==> src/rtl/decode_stage.sv <==
// Splits {opcode,src1,src2,dst} into a one-entry valid/ready register: 1-cycle latency, in_ready drops when full and
// not drained, or on a hazard. Defining DECODE_SCOREBOARD_EN adds the RAW/WAW busy scoreboard and stall counter.
module decode_stage #(
    parameter int OP_W    = 4,
    parameter int RA_W    = 4,
    parameter int NOWR_OP = 0
) (
    input  logic                     clk,
    input  logic                     reset,
    input  logic                     flush,
    input  logic                     in_valid,
    output logic                     in_ready,
    input  logic [OP_W+3*RA_W-1:0]   instruction,
    output logic                     out_valid,
    input  logic                     out_ready,
    output logic [OP_W-1:0]          opcode,
    output logic [RA_W-1:0]          srcadd_1,
    output logic [RA_W-1:0]          srcadd_2,
    output logic [RA_W-1:0]          dstadd,
    input  logic                     wb_valid,
    input  logic [RA_W-1:0]          wb_addr,
    output logic [15:0]              stall_cnt
);
    localparam int INSTR_W = OP_W + 3*RA_W;
    localparam int NREG = 2**RA_W;
    localparam logic [OP_W-1:0] NOWR = OP_W'(NOWR_OP);

    logic [OP_W-1:0] in_op;
    logic [RA_W-1:0] in_src1;
    logic [RA_W-1:0] in_src2;
    logic [RA_W-1:0] in_dst;
    logic            hazard;
    logic            accept;

    assign {in_op, in_src1, in_src2, in_dst} = instruction[INSTR_W-1:0];
    assign in_ready = !reset && !flush && (!out_valid || out_ready) && !hazard;
    assign accept   = in_valid && in_ready;

    // Field registers deliberately hold their value when the entry drains or is flushed.
    always_ff @(posedge clk) begin
        if (reset) begin
            out_valid <= 1'b0;
            opcode    <= '0;
            srcadd_1  <= '0;
            srcadd_2  <= '0;
            dstadd    <= '0;
        end else if (flush) begin
            out_valid <= 1'b0;
        end else if (accept) begin
            out_valid <= 1'b1;
            opcode    <= in_op;
            srcadd_1  <= in_src1;
            srcadd_2  <= in_src2;
            dstadd    <= in_dst;
        end else if (out_valid && out_ready) begin
            out_valid <= 1'b0;
        end
    end

`ifdef DECODE_SCOREBOARD_EN
    logic [NREG-1:0] busy;
    logic [NREG-1:0] wb_mask;
    logic [NREG-1:0] set_mask;
    logic [NREG-1:0] eff_busy;

    always_comb begin
        wb_mask = '0;
        if (wb_valid) wb_mask[wb_addr] = 1'b1;
    end

    // Kept apart from wb_mask so the accept -> set path is not seen as a loop.
    always_comb begin
        set_mask = '0;
        if (accept && in_op != NOWR) set_mask[in_dst] = 1'b1;
    end

    assign eff_busy = busy & ~wb_mask;
    assign hazard   = eff_busy[in_src1] || eff_busy[in_src2] ||
                      (in_op != NOWR && eff_busy[in_dst]);

    always_ff @(posedge clk) begin
        if (reset || flush) busy <= '0;
        else                busy <= (busy & ~wb_mask) | set_mask;
    end

    always_ff @(posedge clk) begin
        if (reset)
            stall_cnt <= '0;
        else if (in_valid && !in_ready && hazard && stall_cnt != 16'hFFFF)
            stall_cnt <= stall_cnt + 16'd1;
    end
`else
    logic unused_wb;
    assign unused_wb = ^{wb_valid, wb_addr, NREG[0]};
    assign hazard    = 1'b0;
    assign stall_cnt = '0;
`endif
endmodule

==> config.mk <==
export PLATFORM = ihp-sg13g2
export DESIGN_NAME = decode_stage
export DESIGN_NICKNAME = d
export VERILOG_FILES = /design/src/rtl/decode_stage.sv
export SDC_FILE = /design/constraint.sdc
export NUM_CORES = 1
export LEC_CHECK = 0
export ABC_AREA = 1
export BUFFER_PORTS_ARGS = -buffer_cell sg13g2_buf_2
export CORE_MARGIN = 30
export CORE_UTILIZATION = 39
export CTS_CLUSTER_DIAMETER = 200
export DETAILED_ROUTE_END_ITERATION = 12
export GPL_ROUTABILITY_DRIVEN = 0
export PLACE_DENSITY = 0.71
export REMOVE_ABC_BUFFERS = 1
export SLEW_MARGIN = 20
export SYNTH_ARGS = -nofsm -noshare
export SYNTH_HDL_FRONTEND = slang
export SYNTH_SLANG_ARGS = --single-unit
==> constraint.sdc <==
create_clock -name clk -period 1 [get_ports clk]
set_input_delay 0.25 -clock clk [delete_from_list [all_inputs] [get_ports clk]]
set_output_delay 0.25 -clock clk [all_outputs]
set_load 0.005 [all_outputs]
==> results.md, run 1 <==
* Largest area contributor in the netlist: dfrbpq_1
* Share of layout cells above drive strength 1 at 0.371
* RSZ-0062 raised after global routing: false
* Worst Path Max Fanout at 7
* Post-CTS Repair Setup Buffers at 0
* Maximum vdd drop at 0.00619 V
* Syn Std Cell Area at 2020 µm²
* Final min period at 937 ps
* Width of the die at 132 µm
* Worst Hold End: dstadd[3]
* Die height at 132 µm
* IO Count at 60
* Root Buffer: buf_4
* Max-fanout violation count at 0
* FMAX at 1.07 GHz
* Clk Latency, worst-skew pair at 190 ps
* Worst-Margin Slew at 141 ps
* Hold Fails Final Rpt at 0
* CTS tree: done
* Final std cells w/o fill at 213
* GR Util Metal3 at 0.0595
* Initial Util at 0.415
* #FFs+latches synth at 17
* GR Layer Usage Metal4 at 0
* Reg clk slew, reported paths at 40 ps
* Slew headroom at 0.944
* Worst Setup Start Kind: primary input
* Total CTS buffers at 5
* Critical path endpoint category: output pin
* Worst hold slack at 316 ps
* Arrival @ worst endpoint at 690 ps
* Initial antenna violation count at 0
* Routed len/inst at 21.3 µm
* Hold path cells at 4
* Hold-fix buffers, CTS at 0
* Global-route wire length before repair at 6.78 mm
* Slew Limit Fails at 0
* Required time worst endpoint at 750 ps
* Drt pass-1 iters at 4
* MaxCap Viol Count at 0
* Clk sinks at 17
* Dominant cells by area after synthesis: dfrbpq_1, nand2_2, inv_1
* Via count at 892
* Final period util at 0.937
* Reg2Reg Launch Point: out_valid
* Drt total wl at 4.54 mm
* Hold crit path type: in2reg
* Metal2 Track Usage GR at 0.0923
* Hpwl dp at 3.85 mm
* Average size of a mapped cell at 13.8 µm²
* Largest net degree at the start of global routing at 9
* Setup TNS Final at 0 ps
* Row count at 18
* DRC at 0
* Top-area cell type share of the netlist area at 0.412
* Antenna-violating nets left at 0
* GRT Total Usage at 0.0370
* Final Power at 1.52 mW
* Num tapcells at 0
* Port Buf Inserts at 38
* HP Start: instruction[3]
* GR Overflow Total at 0
* Syn Inst Count at 146
* Sequential area share after synthesis at 0.412
* RR Endpoint: dstadd[2]
* Run status: complete, no violations
* Antenna cells at 0
* Final setup viols at 0
* DR vias/cell at 4.19
* Longest Clk Path Bufs at 2
* Total number of yosys warnings at 1
* Core area at 4870 µm²
* Leak at 153 nW
* Post-Route Utilization at 0.518
* H-Tree Depth at 2
* Busiest grt layer: Metal2
* Worst Path Class, Setup: in2out
* Post-CTS sizing at 0
* Net count, final at 238
* R2R setup slack at 170 ps
* R2r worst-path depth at 6
* 1st-iter DRT viols at 40
* Die Area at 17400 µm²
* Vias in the first global route at 982
* Skew final at 2.48 ps
* Area delta synth->final at 24.8%
* Synth unique cells at 17
* Placed Instances at 205
* Power density over cell area at 601 nW/µm²
[kinds of logic after synthesis]
logic type | after synthesis | share of synthesized area
simple gates | 68 | 0.341
compound gates | 1 | 0.00449
buf+inv | 58 | 0.235
flops | 17 | 0.412
other cells | 2 | 0.00718
[layer usage]
layer,vias up,wire [µm]
Metal3,12,2100
Metal5,-,0
Metal4,0,49
Metal2,350,2390
Metal1,530,-
[worst max-delay path, stage by stage]
cell	delay [ps]
buf_2	60
nor2_2	70
buf_2	120
and2_1	100
buf_2	80
[area by class of cell]
type / count / area, µm²
Fill cell: 316 / 2340
Sequential cell: 17 / 833
Multi-Input combinational cell: 69 / 699
Timing Repair Buffer: 51 / 472
Tie cell: 33 / 240
Inverter: 35 / 191
Clock buffer: 5 / 72.6
Clock inverter: 3 / 16.3
[synth_stat cells (all sizes together)]
library cell and count:
inv 35, nand2 33, buf 23, dfrbpq 17, nand4 16, nor2b 16
a21oi 1, and2 1, nand3 1, nor2 1, tiehi 1, tielo 1
[worst max path at each step]
stage                     depth (start not counted)  slack (ps)           to  startpoint
after floorplan                                   5        -370    dstadd[0]       flush
after global placement                            7          50  srcadd_2[0]       flush
after detailed placement                          7          20    dstadd[2]       flush
after CTS                                         5          50     in_ready       flush
after global routing                              5          10     in_ready       flush
final                                             5          60     in_ready       flush
[state kept, by name (all words and copies together) (netlist names)]
name and count:
srcadd_1 4, dstadd 4, opcode 4, srcadd_2 4, out_valid 1
[where the power goes]
part	internal [mW]	switching, mW
sequential	0.959	0.00891
clock	0.193	0.172
combinational	0.0839	0.0989
total	1.24	0.280
[placed cells by master (no fill, tap or decap)]
master    Yosys  routed
buf_2         0      43
inv_1        35      38
nand2_2      19      19
dfrbpq_1     17      17
tiehi         1      17
nand4_1      16      16
tielo         1      16
nand2_1      14      14
nor2b_2       9       9
nor2b_1       7       7
buf_4         2       6
buf_1        16       6
nor2_2        1       1
and2_1        1       1
nand3_1       1       1
a21oi_1       1       1
buf_8         4       1
[through the flow]
stage | area (µm²) | setup slack (ps)
after global placement | 2430 | 47.4
final | 2520 | 63.2
after detailed placement | 2430 | 21.8
after CTS | 2520 | 53.9
after global routing | 2520 | 14.0
after floorplan | 1960 | -369
Note: power is estimated with default switching activity, not from simulation.
==> run 2: changes to the inputs <==
BUFFER_PORTS_ARGS = unset   (was -buffer_cell sg13g2_buf_2)
DONT_BUFFER_PORTS = 1   (was unset)
PLACE_DENSITY = unset   (was 0.71)
clock period = 1.1 ns   (was 1 ns; I/O delays follow)
==> run 2 against run 1 <==
Net effect:
- global-route usage down 0.28 points
- clock skew about the same
- die area unchanged
- count of clock-buffer cells in the layout unchanged
- final cell count down 20%
- setup slack better by 170 ps
- power down 13%
- routed wire length down 6.6%
- sequential power down 8.4%
- sequential share of layout area up 6.0 points
- largest cell class unchanged
==> results.md, run 2 (synthesis results as in run 1) <==
* Run status: complete, no violations
* Port Buf Inserts at 0 (-100%)
* Row count at 18 (unchanged)
* Maximum vdd drop at 0.00663 V (+7.1%)
* Worst Path Class, Setup: reg2out
* Largest net degree at the start of global routing at 18 (+9)
* Power density over cell area at 619 nW/µm² (+2.9%)
* Reg clk slew, reported paths at 40 ps (about the same)
* Longest Clk Path Bufs at 2 (unchanged)
* Worst Setup Start Kind: register
* Fin area at 2130 µm² (-15%)
* Initial antenna violation count at 0 (unchanged)
* Final setup viols at 0 (unchanged)
* GR Overflow Total at 0 (unchanged)
* Routed len/inst at 25.0 µm (+17%)
* GRT Total Usage at 0.0342 (-0.00285)
* Drt total wl at 4.24 mm (-6.6%)
* Final Power at 1.32 mW (-13%)
* IO Count at 60 (unchanged)
* Root Buffer: buf_4
* Share of layout cells above drive strength 1 at 0.218 (-0.153)
* Pre-CTS setup slack at 77.7 ps (+56.0 ps)
* Leak at 175 nW (+15%)
* Core area at 4870 µm² (unchanged)
* Antenna-violating nets left at 0 (unchanged)
* Worst hold slack at 224 ps (-92.1 ps)
* Metal2 WL at 2.18 mm (-8.9%)
* Skew final at 2.37 ps (-0.109 ps)
* Routed wl Metal4 at 6 µm (-88%)
* Via count at 753 (-16%)
* DRC at 0 (unchanged)
* Width of the die at 132 µm (unchanged)
* Slew headroom at 0.905 (-0.0384)
* HP Start: reset
* CP startpoint: out_valid
* Hold-fix buffers, CTS at 0 (unchanged)
* Reg2Reg Launch Point: out_valid
* CTS tree: done
* Hpwl dp at 3.59 mm (-6.7%)
* Hold Fails Final Rpt at 0 (unchanged)
* Global-route wire length before repair at 6.18 mm (-8.8%)
* Net count, final at 195 (-18%)
* H-Tree Depth at 2 (unchanged)
* Hold crit path type: in2reg
* Placed Instances at 162 (-21%)
* Final std cells w/o fill at 170 (-20%)
* Critical path endpoint category: output pin
* Die Area at 17400 µm² (unchanged)
* Num tapcells at 0 (unchanged)
* Initial Util at 0.415 (unchanged)
* Antenna cells at 0 (unchanged)
* Vias in the first global route at 819 (-17%)
* Drt pass-1 iters at 3 (-1)
* Worst-Margin Slew at 237 ps (+96.2 ps)
* DR vias/cell at 4.43 (+5.8%)
* Commonest cells after routing, fill and taps aside: inv_1, nand2_2, dfrbpq_1, tiehi
* Slew Limit Fails at 0 (unchanged)
* Placed instance area at 2040 µm² (-16%)
* Total CTS buffers at 5 (unchanged)
* Die height at 132 µm (unchanged)
* Max-fanout violation count at 0 (unchanged)
* Worst Path Max Fanout at 5 (-2)
* RSZ-0062 raised after global routing: false
* Post-CTS Repair Setup Buffers at 0 (unchanged)
* 1st-iter DRT viols at 47 (+18%)
* FMAX at 1.16 GHz
* Final min period at 865 ps
* Layout fillers at 322 (+1.9%)
* Final period util at 0.786
* MaxCap Viol Count at 0 (unchanged)
* Metal3 wire len at 2.06 mm (-2.0%)
* Required time worst endpoint at 820 ps (+70 ps)
* Final worst setup slack at 235 ps (+172 ps)
* Most common cell after layout, fill and taps aside: inv_1
* Area delta synth->final at 5.57%
* Clk Latency, worst-skew pair at 190 ps (about the same)
* Post-CTS sizing at 0 (unchanged)
* Clk sinks at 17 (unchanged)
* Arrival @ worst endpoint at 590 ps (-100 ps)
## run 2: worst max-delay path: stages (launching register included)
cell and delay (ps):
dfrbpq_1 210, nand2_2 90, and2_1 100
## run 2: metrics by stage
stage,TNS (ps),utilization
floorplan,-4740,-
global placement,0,0.420
detailed placement,0,0.420
CTS,0,0.438
global route,0,0.438
finish,0,0.438
## run 2: where the power goes
part	internal [mW]	switching, mW
Sequential	0.872	0.0144
Clock	0.175	0.149
Combinational	0.0426	0.0670
## run 2: cell type report
| cell class | count | area, µm² | share of cell area |
|---|---|---|---|
| tie cells | 33 | 240 | 0.112 |
| flip-flops and latches | 17 | 833 | 0.390 |
| clock buffers | 5 | 72.6 | 0.0340 |
| repair buffers | 8 | 83.5 | 0.0391 |
| clock inverters | 3 | 16.3 | 0.00765 |
| multi-input cells | 69 | 699 | 0.327 |
| inverters | 35 | 191 | 0.0893 |
## run 2: path summary, 6_finish.rpt
check,depth (start not counted),slack (ps),end
max,2,240,in_ready
min,3,220,opcode[2]
max reg2reg,6,240,dstadd[1]
min reg2reg,4,370,dstadd[2]
## run 2: layer usage
metal,vias to the layer above,part of all wire,track usage
Metal5,-,0,0
Metal1,447,-,-
Metal3,6,0.49,0.0591
Metal4,0,0.0014,0
Metal2,300,0.51,0.0798
==> run 3: changes to the inputs <==
clock period = 0.8 ns   (was 1.1 ns; I/O delays follow)
==> run 3 against run 2 <==
Net effect:
- the run now ends with setup timing unresolved
- combinational power grew 51%
- sequential power grew 38%
- sequential share of layout area shrank 2.5 points
- final cell count grew 4.7%
- critical endpoint unchanged
- count of clock-buffer cells in the layout is the same
- utilization grew 3.1 points
- worst hold slack lost 77 ps
- non-clock buffer count grew 8
- sequential cell count is the same
- via count grew 0.53%
- final area grew 7.0%
==> results.md, run 3 (synthesis results as in run 1) <==
* Run status: finished, violations left
* Failing checks: setup timing
* RSZ-0062 raised after global routing: true
* Net count, final at 203 (+4.1%)
* Power density over cell area at 801 nW/µm² (+29%)
* DRC at 0 (unchanged)
* Via count at 757 (+0.53%)
* Seq pwr share at 0.667 (-0.005)
* Hold-fix buffers, CTS at 0 (unchanged)
* IO Count at 60 (unchanged)
* Initial antenna violation count at 0 (unchanged)
* Die Area at 17400 µm² (unchanged)
* DR vias/cell at 4.25 (-4.0%)
* Longest Clk Path Bufs at 2 (unchanged)
* Clk Latency, worst-skew pair at 190 ps (about the same)
* Final setup viols at 8 (+8)
* Share of layout cells above drive strength 1 at 0.281 (+0.0633)
* Routed len/inst at 24.1 µm (-3.4%)
* GR Overflow Total at 0 (unchanged)
* Worst Path Class, Setup: reg2out
* Internal power at 1.51 mW (+39%)
* Total CTS buffers at 5 (unchanged)
* Leak at 171 nW (-2.2%)
* Combinational power share at 0.091 (+0.008)
* Sw power at 0.317 mW (+38%)
* Slew headroom at 0.935 (+0.0292)
* Antenna-violating nets left at 0 (unchanged)
* Most common cell after layout, fill and taps aside: inv_1
* Slowest cell delay on critical path at 200 ps (about the same)
* Placed instance area at 2090 µm² (+2.3%)
* CTS tree: done
* Vias in the first global route at 866 (+5.7%)
* Core area at 4870 µm² (unchanged)
* Num tapcells at 0 (unchanged)
* Drt pass-1 iters at 4 (+1)
* Critical path endpoint category: output pin
* Crit path max-delay family: flip-flops
* Clk sinks at 17 (unchanged)
* Reg clk slew, reported paths at 40 ps (about the same)
* Root Buffer: buf_4
* Hold Fails Final Rpt at 0 (unchanged)
* Final min period at 831 ps
* Clock share of power at 0.242 (-0.003)
* H-Tree Depth at 2 (unchanged)
* Metal2 WL at 2.21 mm (+1.2%)
* Drt total wl at 4.29 mm (+1.2%)
* Final worst setup slack at -30.9 ps (-266 ps)
* Pre-CTS setup slack at -39.9 ps (-118 ps)
* Buffers and inverters on the worst path at 1 (+1)
* Worst Path Max Fanout at 3 (-2)
* Maximum vdd drop at 0.00700 V (+5.5%)
* Worst-Margin Slew at 164 ps (-73.2 ps)
* Worst hold slack at 146 ps (-77.2 ps)
* Width of the die at 132 µm (unchanged)
* Worst Setup Start Kind: register
* Metal3 wire len at 2.07 mm (+0.49%)
* Global-route wire length before repair at 6.22 mm (+0.58%)
* Final period util at 1.04
* Max-fanout violation count at 0 (unchanged)
* Largest net degree at the start of global routing at 18 (unchanged)
* 1st-iter DRT viols at 34 (-28%)
* Arrival @ worst endpoint at 630 ps (+40 ps)
* Fin area at 2280 µm² (+7.0%)
* Area delta synth->final at 12.9%
* Skew final at 2.75 ps (+0.377 ps)
* Initial Util at 0.415 (unchanged)
* Hpwl dp at 3.58 mm (-0.28%)
* Routed wl Metal4 at 17 µm (+180%)
* Switching Share at 0.174 (-0.000566)
* Slowest CP cell: dfrbpq_2
* Antenna cells at 0 (unchanged)
* MaxCap Viol Count at 0 (unchanged)
* FMAX at 1.20 GHz
* GRT Total Usage at 0.0344 (+0.000171)
* Die height at 132 µm (unchanged)
* Slew Limit Fails at 0 (unchanged)
* Required time worst endpoint at 600 ps (-220 ps)
* Port Buf Inserts at 0 (unchanged)
* Hold crit path type: in2reg
* Row count at 18 (unchanged)
* Commonest cells after routing, fill and taps aside: inv_1, nand2_2, tiehi
* Worst-path cell chain: nand2_2 -> buf_8 -> and2_2
run 3: changes by cell type in the layout (fill, tap and decap cells not counted):
cell      previous run  this run
nand2_2             19        24
dfrbpq_1            17        16
nand2_1             14         9
buf_8                1         5
and2_2               0         1
buf_2                1         3
and2_1               1         0
dfrbpq_2             0         1
buf_1                5         7
run 3: layout make-up:
type / instances / area (µm²)
Sequential cell: 17 / 835
Inverter: 35 / 191
Fill cell: 311 / 2580
Tie cell: 33 / 240
Multi-Input combinational cell: 69 / 719
Clock inverter: 3 / 16.3
Timing Repair Buffer: 16 / 210
Clock buffer: 5 / 72.6
run 3: worst min-delay path: cells and delay by family:
| family | cells | cell delay (ps) |
|---|---|---|
| buffers and inverters | 1 | 30 |
| AND/OR/NAND/NOR | 2 | 70 |
run 3: path summary, 6_finish.rpt:
| path | start | end | slack [ps] | depth (start not counted) |
|---|---|---|---|---|
| max | out_valid | in_ready | -30 | 3 |
| max reg2reg | out_valid | opcode[0] | -10 | 6 |
| min reg2reg | opcode[2] | opcode[2] | 370 | 4 |
| min | reset | opcode[2] | 150 | 3 |
run 3: layer usage:
layer,vias up,global-route usage,share of wire
Metal5,-,0,0
Metal4,0,0,0.0040
Metal3,2,0.0625,0.48
Metal2,291,0.0761,0.51
Metal1,464,-,-
run 3: what timing repair did:
action / 4_1_cts / 5_1_grt
setup endpoints to repair: 1 / 16
endpoints found under the hold margin: 0 / 0
setup buffers: 2 / 3
resized for setup: 5 / 8
pin swaps: 1 / 2
run 3: stage by stage:
| step | power, mW | util | std cells | setup TNS, ps |
|---|---|---|---|---|
| 2_1_floorplan | 1.34 | - | 154 | -8570 |
| 3_3_place_gp | 1.38 | 0.430 | 165 | -10.7 |
| 3_5_place_dp | 1.38 | 0.430 | 165 | -214 |
| 4_1_cts | 1.84 | 0.456 | 175 | -35.5 |
| 5_1_grt | 1.93 | 0.469 | 178 | -483 |
| 6_report | 1.83 | 0.469 | 178 | -74.9 |
run 3: power groups by stage:
stage / combinational (mW) / clock [mW] / sequential, mW
final: 0.166 / 0.442 / 1.22
after global routing: 0.190 / 0.516 / 1.22
after CTS: 0.152 / 0.461 / 1.22
after detailed placement: 0.149 / 0 / 1.24
after global placement: 0.145 / 0 / 1.23
after floorplan: 0.116 / 0 / 1.22
